File: config.mk
export PLATFORM = ihp-sg13g2
export DESIGN_NAME = traffic_sensor_conditioner
export DESIGN_NICKNAME = d
export VERILOG_FILES = /design/src/rtl/traffic_sensor_conditioner.sv
export SDC_FILE = /design/constraint.sdc
export NUM_CORES = 1
export LEC_CHECK = 0
export BUFFER_PORTS_ARGS = -buffer_cell sg13g2_buf_2
export CORE_MARGIN = 20
export CORE_UTILIZATION = 48
export CTS_CLUSTER_SIZE = 8
export DETAILED_ROUTE_END_ITERATION = 16
export PLACE_DENSITY = 0.77
export SYNTH_ARGS = -nofsm -noshare
export SYNTH_HDL_FRONTEND = slang
export SYNTH_SLANG_ARGS = --single-unit
export TNS_END_PERCENT = 30
File: constraint.sdc
create_clock -name Clk -period 1.3 [get_ports Clk]
set_clock_uncertainty 0.2 [all_clocks]
set_input_delay 0.065 -clock Clk [delete_from_list [all_inputs] [get_ports Clk]]
set_output_delay 0.065 -clock Clk [all_outputs]
set_load 0.02 [all_outputs]
File: src/rtl/traffic_sensor_conditioner.sv
// traffic_sensor_conditioner
// Input conditioning for the farm-road traffic controller:
//   - debounces the raw farm-road car sensor (C_raw -> C)
//   - latches siren-detector requests into a registered Emergency level
//     that stays up until the farm road goes green (FG) or a timeout expires
//   - counts served emergencies (saturating) and flags unserved ones (sticky)
// Optional feature: define TRAFFIC_SENSOR_EMG_HOLDOFF_EN to add a holdoff
// window after each clear, during which new requests are dropped.
// The emergency FSM state is exported on emg_state for observation
// (0 = idle, 1 = active, 2 = holdoff).
// Handshake: there is no valid/ready handshake here. EmgReq is a plain level
// sampled on every rising edge, and FG is a plain level acknowledging service.
module traffic_sensor_conditioner #(
    parameter int DEBOUNCE    = 4,
    parameter int EMG_TIMEOUT = 32,
    parameter int HOLDOFF     = 8
) (
    input  logic       Clk,
    input  logic       reset,
    input  logic       C_raw,
    input  logic       EmgReq,
    input  logic       FG,
    output logic       C,
    output logic       Emergency,
    output logic       EmgFault,
    output logic [7:0] EmgCount,
    output logic [1:0] emg_state
);

    // Reject parameter values outside their supported ranges at elaboration.
    if (DEBOUNCE < 1 || DEBOUNCE > 15) begin : g_bad_debounce
        $error("DEBOUNCE must be in 1..15");
    end
    if (EMG_TIMEOUT < 2 || EMG_TIMEOUT > 255) begin : g_bad_timeout
        $error("EMG_TIMEOUT must be in 2..255");
    end
    if (HOLDOFF < 1 || HOLDOFF > 255) begin : g_bad_holdoff
        $error("HOLDOFF must be in 1..255");
    end

    localparam logic [3:0] DB_LAST  = 4'(DEBOUNCE - 1);
    localparam logic [7:0] TMO_LAST = 8'(EMG_TIMEOUT - 1);

    typedef enum logic [1:0] {
        ST_IDLE    = 2'd0,
`ifdef TRAFFIC_SENSOR_EMG_HOLDOFF_EN
        ST_HOLDOFF = 2'd2,
`endif
        ST_ACTIVE  = 2'd1
    } state_t;

    state_t     state;
    logic [3:0] db_cnt;
    logic [7:0] tmo_cnt;

`ifdef TRAFFIC_SENSOR_EMG_HOLDOFF_EN
    localparam logic [7:0] HO_LAST = 8'(HOLDOFF - 1);
    logic [7:0] ho_cnt;
`endif

    assign emg_state = state;

    // Debounce: C follows C_raw only after DEBOUNCE consecutive differing edges.
    always_ff @(posedge Clk) begin
        if (reset) begin
            C      <= 1'b0;
            db_cnt <= 4'd0;
        end else if (C_raw == C) begin
            db_cnt <= 4'd0;
        end else if (db_cnt == DB_LAST) begin
            C      <= C_raw;
            db_cnt <= 4'd0;
        end else begin
            db_cnt <= db_cnt + 4'd1;
        end
    end

    // Emergency FSM: latch a request, clear on service (FG) or on timeout.
    // A request sampled on the clearing edge is always dropped. With holdoff
    // enabled, Emergency stays low for exactly HOLDOFF cycles after a clear;
    // the edge that ends the last holdoff cycle already accepts a request,
    // so a held request reasserts Emergency HOLDOFF cycles after the clear.
    always_ff @(posedge Clk) begin
        if (reset) begin
            state     <= ST_IDLE;
            Emergency <= 1'b0;
            EmgFault  <= 1'b0;
            EmgCount  <= 8'd0;
            tmo_cnt   <= 8'd0;
`ifdef TRAFFIC_SENSOR_EMG_HOLDOFF_EN
            ho_cnt    <= 8'd0;
`endif
        end else begin
            case (state)
                ST_IDLE: begin
                    if (EmgReq) begin
                        state     <= ST_ACTIVE;
                        Emergency <= 1'b1;
                        tmo_cnt   <= 8'd0;
                    end
                end
                ST_ACTIVE: begin
                    if (FG || tmo_cnt == TMO_LAST) begin
                        Emergency <= 1'b0;
                        tmo_cnt   <= 8'd0;
                        if (FG) begin
                            // Served, even when it lands on the timeout edge.
                            if (EmgCount != 8'hFF) begin
                                EmgCount <= EmgCount + 8'd1;
                            end
                        end else begin
                            EmgFault <= 1'b1;
                        end
`ifdef TRAFFIC_SENSOR_EMG_HOLDOFF_EN
                        state  <= ST_HOLDOFF;
                        ho_cnt <= 8'd0;
`else
                        state  <= ST_IDLE;
`endif
                    end else begin
                        tmo_cnt <= tmo_cnt + 8'd1;
                    end
                end
`ifdef TRAFFIC_SENSOR_EMG_HOLDOFF_EN
                ST_HOLDOFF: begin
                    if (ho_cnt == HO_LAST) begin
                        ho_cnt <= 8'd0;
                        if (EmgReq) begin
                            state     <= ST_ACTIVE;
                            Emergency <= 1'b1;
                            tmo_cnt   <= 8'd0;
                        end else begin
                            state <= ST_IDLE;
                        end
                    end else begin
                        ho_cnt <= ho_cnt + 8'd1;
                    end
                end
`endif
                default: begin
                    state     <= ST_IDLE;
                    Emergency <= 1'b0;
                end
            endcase
        end
    end

endmodule

==> results of run 1 <==
==> layout make-up <==
class | instances | area (µm²) | area share, %
clock buffer | 5 | 45.4 | 1.79
clock inverter | 1 | 5.44 | 0.214
inverter | 5 | 27.2 | 1.07
multi-input combinational | 90 | 909 | 35.8
sequential | 23 | 1130 | 44.5
tie | 24 | 174 | 6.86
timing repair buffer | 24 | 249 | 9.79
==> power by group through the flow <==
| stage | combinational, mW | sequential, mW | clock [mW] |
|---|---|---|---|
| final | 0.0653 | 0.966 | 0.218 |
| after global routing | 0.0731 | 0.963 | 0.251 |
| after CTS | 0.0633 | 0.963 | 0.233 |
| after detailed placement | 0.0537 | 0.983 | 0 |
| after global placement | 0.0523 | 0.982 | 0 |
| after floorplan | 0.0393 | 0.985 | 0 |
==> stage by stage <==
| stage | cells | util [%] | worst slack, ns | hold slack, ns | instance area, µm² |
|---|---|---|---|---|---|
| 3_3_place_gp | 161 | 55.9 | 0.224 | 0.0337 | 2400 |
| 5_1_grt | 172 | 59.2 | 0.0193 | 0.122 | 2540 |
| 4_1_cts | 172 | 59.0 | 0.0661 | 0.105 | 2530 |
| 3_5_place_dp | 161 | 55.9 | 0.193 | 0.0388 | 2400 |
| 6_report | 172 | 59.2 | 0.0962 | 0.101 | 2540 |
| 2_1_floorplan | 149 | - | 0.157 | -0.0132 | 2330 |
==> metal layers <==
layer | part of all wire, % | vias to the layer above | global-route usage [%]
Metal4 | 2.7 | 0 | 0
Metal5 | 0 | - | 0
Metal1 | - | 511 | -
Metal3 | 35 | 19 | 5.63
Metal2 | 62 | 378 | 13.3
==> cell usage in the layout (no fill, tap or decap), drive strengths merged, types with 4 or more instances in the layout <==
master        n
buf          24
tiehi        23
dfrbpq       23
nor2         18
a21oi        13
nor3         10
xor2          9
nand2         6
inv           6
nand3         5
dlygate4sd3   5
and2          5
nor2b         4
==> kinds of logic (layout without fill, tap and decap cells) <==
logic type / count (synthesis) / after routing
simple gates: 66 / 66
xor+xnor: 10 / 10
mux: 1 / 1
flops: 23 / 23
compound gates: 13 / 13
other cells: 2 / 24
buf+inv: 12 / 35
==> timing repair <==
action,CTS,global route
hold buffers,5,0
endpoints found under the setup margin,0,1
endpoints found under the hold margin,11,0
gates resized for setup,0,2
==> worst max-delay path by stage <==
stage                           startpoint  slack [ns]                  endpoint
floorplan           Emergency$_SDFFE_PP0P_        0.16  EmgCount[5]$_SDFFE_PP0P_
global placement    Emergency$_SDFFE_PP0P_        0.22   tmo_cnt[4]$_SDFFE_PP0P_
detailed placement  Emergency$_SDFFE_PP0P_        0.19   tmo_cnt[4]$_SDFFE_PP0P_
CTS                 Emergency$_SDFFE_PP0P_        0.07   tmo_cnt[0]$_SDFFE_PP0P_
global route        Emergency$_SDFFE_PP0P_        0.02   tmo_cnt[0]$_SDFFE_PP0P_
finish                                  FG         0.1   tmo_cnt[0]$_SDFFE_PP0P_
==> flip-flops by register name, indices dropped and copies added (netlist names) <==
| register | cells |
|---|---|
| C | 1 |
| tmo_cnt | 8 |
| db_cnt | 4 |
| Emergency | 1 |
| EmgCount | 8 |
| EmgFault | 1 |
==> run_results.csv, run 1 <==
group,metric,value,unit
setup_path,crit_family,"buffers and inverters",
min_path,worstHoldPathType,"register to register",
global_routing,antenna_found_initial,0,
logic_synthesis,ys_ff_latch,23,
logic_synthesis,avgSynthCellArea,17.1,µm²
routing,wl_metal3,1190,µm
clock_tree,root_buffer,"buf_2",
logic_synthesis,synth_area,0.00217,mm²
pwr,power_density,492,mW/mm²
sta,relSlewSlack,94.1,%
placed_design,dp_hpwl,2660,µm
min_path,min_path_cells,1,
floorplanning,die_w,107,µm
pwr,power.net_switching,183,µW
clock_tree,cts_tree,"done",
clock_tree,htree_levels,2,
logic_synthesis,yosys.area.top_type,"dfrbpq_1",
setup_path,r2r_slack,0.1,ns
pwr,total_power,1.25,mW
floorplanning,die-height,107,µm
setup_path,slowest_stage,"dlygate4sd3_1",
sta,fmax,831,MHz
sta,finalCritPeriodShare,92.6,%
setup_path,required,1.18,ns
global_routing,overflow,0,
setup_path,critPathMaxFanout,4,
routing,post_drt_wl_per_cell,19.5,µm
floorplanning,initial_core_util,50.6,%
floorplanning,core,0.00429,mm²
setup_path,worstPathArrival,1.08,ns
pwr,ir_drop,2.46,mV
pwr,leakage,121,nW
pwr,p_seq_share,77.3,%
finish,antennaDiodeCount,0,
logic_synthesis,synth_xor_area_share,6.69,%
clock_tree,cts_setup_buffers,0,
placed_design,portBuffers,16,
global_routing,grt_pass1_vias,896,
logic_synthesis,synth_compound_area_share,5.69,%
logic_synthesis,synthMuxAreaShare,0.836,%
sta,drv_slew,0,
setup_path,reg2reg_to,"tmo_cnt[0]$_SDFFE_PP0P_",
routing,drt-initial-drc-count,93,
sta,grt_setup_unrepaired,"false",
routing,drc,0,
run_status,status,"finished clean",
global_routing,grt_max_degree,9,
logic_synthesis,synth.most_common_cell,"dfrbpq_1",
logic_synthesis,synth-simple-area-share,28.3,%
setup_path,r2r-start,"Emergency$_SDFFE_PP0P_",
finish,fill_cells,223,
sta,hold_violations,0,
setup_path,start_kind,"input pin",
setup_path,crit_path_max_incr_delay,0.39,ns
routing,viasPerCell,5.28,
routing,wl_metal2,2080,µm
setup_path,worstPathCellList,"dlygate4sd3_1 -> buf_2 -> nor2_1 -> a21oi_1 -> dlygate4sd3_1 -> nor2_1",
clock_tree,cts.path.max_buffers,2,
routing,dr.pass1.iters,4,
sta,worst_pin_slew,0.147,ns
clock_tree,clk_latency,0.20,ns
setup_path,path_class,"input pin to register",
clock_tree,clkTransAtPathRegs,0.06,ns
logic_synthesis,yosys_warnings,1,
sta,drv_fanout,0,
finish,area_growth,17.0,%
floorplanning,design.die.area,0.0115,mm²
clock_tree,cts.sinks,23,
global_routing,grt.total_usage,4.48,%
run,maxCapViolCount,0,
setup_path,worstSetupPathDepth,6,
global_routing,grt_pass1_wl,5500,µm
routing,final_antenna_net_count,0,
finish,drive_above_1_share,15.1,%
logic_synthesis,synth_top_area_share,51.9,%
floorplanning,tapCellCount,0,
logic_synthesis,synth-main-ff-cell,"dfrbpq_1",
finish,nNetsFinal,178,
min_path,whs_endpoint,"db_cnt[0]$_SDFF_PP0_",
logic_synthesis,synth.area.top_cells,"dfrbpq_1, nor2_1, xor2_1",
floorplanning,ios,18,
pwr,p_sw_share,14.7,%
pwr,internal_power,1.07,mW
setup_path,end_kind,"register",
sta,setup_viol,0,
min_path,hold_start,"db_cnt[0]$_SDFF_PP0_",
logic_synthesis,yosysUniqueCellTypes,27,
sta,tns,0,ns
routing,wl_metal4,91,µm
logic_synthesis,synth.cells.most_frequent,"dfrbpq_1, nor2_1, a21oi_1",
logic_synthesis,seq_area_frac_synth,51.9,%
logic_synthesis,synth_comb_area_leader,"simple AND/OR/NAND/NOR gates",
pwr,combPwrFrac,5.2,%
clock_tree,numCtsBuffers,5,
routing,vias,908,
setup_path,r2r_cells,5,
logic_synthesis,syn_inst,127,
floorplanning,num_rows,17,
setup_path,path_buf_inv,3,
routing,wl,3360,µm
placed_design,gp_congestion,0.492,
sta,min_period,1.20,ns
pwr,clockPowerShare,17.5,%
Power figures use the tool's default switching activity.
==> run 2: changes to the inputs <==
--- a/config.mk
+++ b/config.mk
@@ -7,10 +7,10 @@
 export LEC_CHECK = 0
 export BUFFER_PORTS_ARGS = -buffer_cell sg13g2_buf_2
 export CORE_MARGIN = 20
-export CORE_UTILIZATION = 48
+export CORE_UTILIZATION = 40
 export CTS_CLUSTER_SIZE = 8
 export DETAILED_ROUTE_END_ITERATION = 16
-export PLACE_DENSITY = 0.77
+export PLACE_DENSITY = 0.67
 export SYNTH_ARGS = -nofsm -noshare
 export SYNTH_HDL_FRONTEND = slang
 export SYNTH_SLANG_ARGS = --single-unit
==> run 2 against run 1 <==
Against the previous run:
- sequential power is 0.5% higher
- first-iteration DRC count is 39% lower
- non-clock buffer count stayed put
- critical path depth is 1 lower
- via count is 4.4% higher
- worst hold slack worse by 0.0031 ns
- maximum frequency is 2.4% lower
- cell count stayed put
- design area is 0.79% higher
==> run_results.csv, run 2 (same netlist as run 1, synthesis figures left out) <==
group,metric,value,unit
run_status,status,"finished clean",
placed_design,place_area,0.00240,mm²
setup_path,required,1.17,ns
sta,relSlewSlack,93.0,%
clock_tree,htree_levels,2,
global_routing,grt.total_usage,3.97,%
floorplanning,design.die.area,0.0129,mm²
floorplanning,ios,18,
routing,drc,0,
setup_path,end_kind,"register",
setup_path,start_kind,"register",
setup_path,reg2reg_to,"tmo_cnt[0]$_SDFFE_PP0P_",
setup_path,critPathMaxFanout,6,
run,maxCapViolCount,0,
global_routing,overflow,0,
sta,hold_violations,0,
finish,drive_above_1_share,14.5,%
min_path,hold_start,"EmgFault$_SDFFE_PP0P_",
min_path,whs_endpoint,"EmgFault$_SDFFE_PP0P_",
sta,tns,0,ns
global_routing,grt_pass1_wl,5460,µm
clock_tree,clk_latency,0.19,ns
sta,fmax,811,MHz
min_path,min_path_cells,2,
setup_path,r2r_slack,0.07,ns
floorplanning,num_rows,18,
routing,dr.pass1.iters,4,
routing,vias,948,
placed_design,dp_hpwl,2520,µm
clock_tree,cts_setup_buffers,0,
sta,worst_pin_slew,0.176,ns
finish,nNetsFinal,178,
pwr,power_density,519,mW/mm²
global_routing,antenna_found_initial,0,
global_routing,grt_max_degree,9,
min_path,worstHoldPathType,"register to register",
setup_path,path_class,"register to register",
sta,fin_ws,0.0663,ns
finish,final_cell_mix,"dfrbpq_1, tiehi, nor2_1",
finish,area_growth,17.9,%
pwr,leakage,162,nW
global_routing,grt_pass1_vias,956,
finish,fill_cells,294,
placed_design,portBuffers,16,
finish,reg_top3,"EmgCount x8, tmo_cnt x8, db_cnt x4",
pwr,ir_drop,3.25,mV
routing,wl,3310,µm
setup_path,worstPathArrival,1.11,ns
sta,drv_fanout,0,
clock_tree,cts.path.max_buffers,2,
floorplanning,die_w,114,µm
floorplanning,initial_core_util,43.4,%
routing,viasPerCell,5.51,
placed_design,preCtsSetupSlack,0.179,ns
placed_design,gp_congestion,0.487,
clock_tree,cts.sinks,23,
sta,grt_setup_unrepaired,"false",
routing,drt-initial-drc-count,57,
setup_path,r2r-start,"Emergency$_SDFFE_PP0P_",
pwr,total_power,1.33,mW
finish,post-route-util,51.2,%
floorplanning,tapCellCount,0,
floorplanning,core,0.00500,mm²
clock_tree,numCtsBuffers,5,
finish,final_area,0.00256,mm²
finish,antennaDiodeCount,0,
sta,drv_slew,0,
clock_tree,clkTransAtPathRegs,0.04,ns
routing,final_antenna_net_count,0,
routing,post_drt_wl_per_cell,19.3,µm
sta,finalCritPeriodShare,94.9,%
floorplanning,die-height,114,µm
clock_tree,cts_tree,"done",
setup_path,r2r_cells,5,
clock_tree,root_buffer,"buf_4",
sta,min_period,1.23,ns
sta,setup_viol,0,
run 2: metal layers:
layer	vias to the layer above	routed length, µm	global-route usage, %
Metal1	511	-	-
Metal2	420	1970	11.1
Metal4	0	56	0
Metal5	-	0	0
Metal3	17	1280	5.47
run 2: final cells by class:
type | count | area, µm² | area share [%]
timing repair buffer | 24 | 250 | 9.79
clock inverter | 1 | 5.44 | 0.213
clock buffer | 5 | 72.6 | 2.84
inverter | 5 | 27.2 | 1.06
multi-input combinational | 90 | 902 | 35.2
sequential | 23 | 1130 | 44.0
tie | 24 | 174 | 6.81
run 2: timing repair:
item	CTS	global route
endpoints found under the setup margin	0	1
endpoints found under the hold margin	11	0
hold buffers	5	0
gates resized for setup	0	1
run 2: worst max path at each step:
stage | start | to
finish | Emergency$_SDFFE_PP0P_ | tmo_cnt[0]$_SDFFE_PP0P_
global route | Emergency$_SDFFE_PP0P_ | tmo_cnt[0]$_SDFFE_PP0P_
CTS | Emergency$_SDFFE_PP0P_ | tmo_cnt[0]$_SDFFE_PP0P_
detailed placement | Emergency$_SDFFE_PP0P_ | tmo_cnt[4]$_SDFFE_PP0P_
global placement | Emergency$_SDFFE_PP0P_ | tmo_cnt[4]$_SDFFE_PP0P_
floorplan | Emergency$_SDFFE_PP0P_ | EmgCount[5]$_SDFFE_PP0P_
run 2: critical path: stages, from the launching register on:
cell           delay, ns
dfrbpq_1            0.21
buf_2               0.11
nor3_1              0.12
a21oi_1             0.05
dlygate4sd3_1       0.38
nor2_1              0.05
run 2: through the flow:
stage,std cells,hold WS (ns)
4_1_cts,172,0.107
3_3_place_gp,161,0.0435
3_5_place_dp,161,0.0490
6_report,172,0.0978
5_1_grt,172,0.120
2_1_floorplan,149,-0.0132
run 2: power by group:
part           switching (mW)  internal (mW)  total (mW)
Combinational          0.0371         0.0265      0.0636
Clock                   0.149          0.144       0.293
Sequential            0.00566          0.965       0.971
Total                   0.191           1.14        1.33
==> run 3: changes to the inputs <==
==> constraint.sdc (replaced) <==
create_clock -name Clk -period 1.3 [get_ports Clk]
set_clock_uncertainty 0.2 [all_clocks]
set_input_delay 0.13 -clock Clk [delete_from_list [all_inputs] [get_ports Clk]]
set_output_delay 0.13 -clock Clk [all_outputs]
set_load 0.02 [all_outputs]
==> run 3 against run 2 <==
Against the previous run:
- worst hold slack worse by 0.082 ns
- sequential share of layout area up 0.60 points
- core utilization down 0.69 points
- setup slack worse by 0.022 ns
- via count down 5.4%
- critical path depth up 1
==> run_results.csv, run 3 (same netlist as run 1, synthesis figures left out) <==
group,metric,value,unit
run_status,status,"finished clean",
global_routing,grt.total_usage,3.81,%
placed_design,portBuffers,16,
routing,viasPerCell,5.28,
routing,final_antenna_net_count,0,
setup_path,crit_path_max_incr_delay,0.34,ns
global_routing,overflow,0,
clock_tree,post_cts_resized,0,
floorplanning,die-height,114,µm
setup_path,critPathMaxFanout,7,
setup_path,worstPathArrival,1.13,ns
min_path,worstHoldPathType,"input pin to register",
finish,area_growth,16.3,%
clock_tree,cts_tree,"done",
finish,final_area,0.00252,mm²
finish,final_cell_mix,"dfrbpq_1, tiehi, nor2_1",
routing,vias,897,
clock_tree,clk_latency,0.19,ns
setup_path,start_kind,"input pin",
sta,tns,0,ns
finish,seqCellArea,0.00113,mm²
routing,wl,3230,µm
sta,finalCritPeriodShare,96.6,%
finish,drive_above_1_share,14.1,%
global_routing,antenna_found_initial,0,
routing,post_drt_wl_per_cell,19.0,µm
pwr,power_density,526,mW/mm²
setup_path,path_class,"input pin to register",
clock_tree,cts.path.max_buffers,2,
finish,fill_cells,298,
finish,reg_top3,"EmgCount x8, tmo_cnt x8, db_cnt x4",
floorplanning,die_w,114,µm
routing,dr.pass1.iters,4,
routing,drt-initial-drc-count,58,
floorplanning,num_rows,18,
floorplanning,initial_core_util,43.4,%
placed_design,preCtsSetupSlack,0.192,ns
clock_tree,numCtsBuffers,5,
pwr,ir_drop,3.31,mV
clock_tree,htree_levels,2,
sta,worst_pin_slew,0.162,ns
setup_path,worstPathCellList,"dlygate4sd3_1 -> buf_2 -> and3_1 -> and2_2 -> and4_1 -> nor3_1",
placed_design,dp_cells,161,
sta,min_period,1.26,ns
floorplanning,design.die.area,0.0129,mm²
pwr,leakage,162,nW
placed_design,dp_hpwl,2560,µm
setup_path,slowest_stage,"dlygate4sd3_1",
sta,setup_viol,0,
floorplanning,tapCellCount,0,
pwr,total_power,1.33,mW
setup_path,r2r_cells,4,
setup_path,required,1.17,ns
clock_tree,root_buffer,"buf_4",
global_routing,grt_max_degree,9,
sta,drv_slew,0,
clock_tree,cts.sinks,23,
sta,hold_slack,0.0156,ns
global_routing,grt_pass1_vias,928,
sta,hold_violations,0,
placed_design,place_area,0.00240,mm²
finish,antennaDiodeCount,0,
sta,drv_fanout,0,
finish,multiInputGateArea,902,µm²
finish,post-route-util,50.5,%
clock_tree,clkTransAtPathRegs,0.05,ns
clock_tree,cts_setup_buffers,0,
sta,relSlewSlack,93.5,%
setup_path,end_kind,"register",
global_routing,grt_pass1_wl,5380,µm
min_path,min_path_cells,4,
finish,finalNonFillerCells,170,
run,maxCapViolCount,0,
routing,drc,0,
sta,fin_ws,0.0444,ns
floorplanning,core,0.00500,mm²
finish,nNetsFinal,176,
sta,fmax,796,MHz
floorplanning,ios,18,
sta,grt_setup_unrepaired,"false",
placed_design,gp_congestion,0.487,
-- run 3: cell types whose count changed in the layout (fill, tap and decap cells not counted) --
cell	delta
buf_2	-1
buf_1	+1
dlygate4sd3_1	-2
-- run 3: critical path, delay by kind of cell --
family | cells | cell delay (ns)
buf+inv | 2 | 0.43
simple gates | 4 | 0.57
-- run 3: layout make-up --
cell class,instances,share of cell area (%)
clock buffers,5,2.88
clock inverters,1,0.216
inverters,5,1.08
multi-input cells,90,35.7
flip-flops and latches,23,44.6
tie cells,24,6.90
repair buffers,22,8.56
-- run 3: path summary, 6_finish.rpt --
kind	from	end	slack, ns
worst max register to register	Emergency$_SDFFE_PP0P_	tmo_cnt[4]$_SDFFE_PP0P_	0.18
worst min register to register	EmgFault$_SDFFE_PP0P_	EmgFault$_SDFFE_PP0P_	0.10
worst min-delay path	C_raw	db_cnt[0]$_SDFF_PP0_	0.02
worst max-delay path	FG	EmgCount[5]$_SDFFE_PP0P_	0.04
-- run 3: where the power goes --
group          internal [mW]  switching [mW]
Combinational         0.0224          0.0364
Sequential             0.965         0.00561
Clock                  0.144           0.153
-- run 3: per-layer routing --
layer	up-vias	GRT usage, %	routed length, µm
Metal5	-	0	0
Metal4	0	0	28
Metal3	10	5.47	1240
Metal2	379	10.4	1970
Metal1	508	-	-
-- run 3: what timing repair did --
item,4_1_cts,5_1_grt
endpoints found under the setup margin,0,0
hold buffers,3,0
hold endpoints to repair,3,0
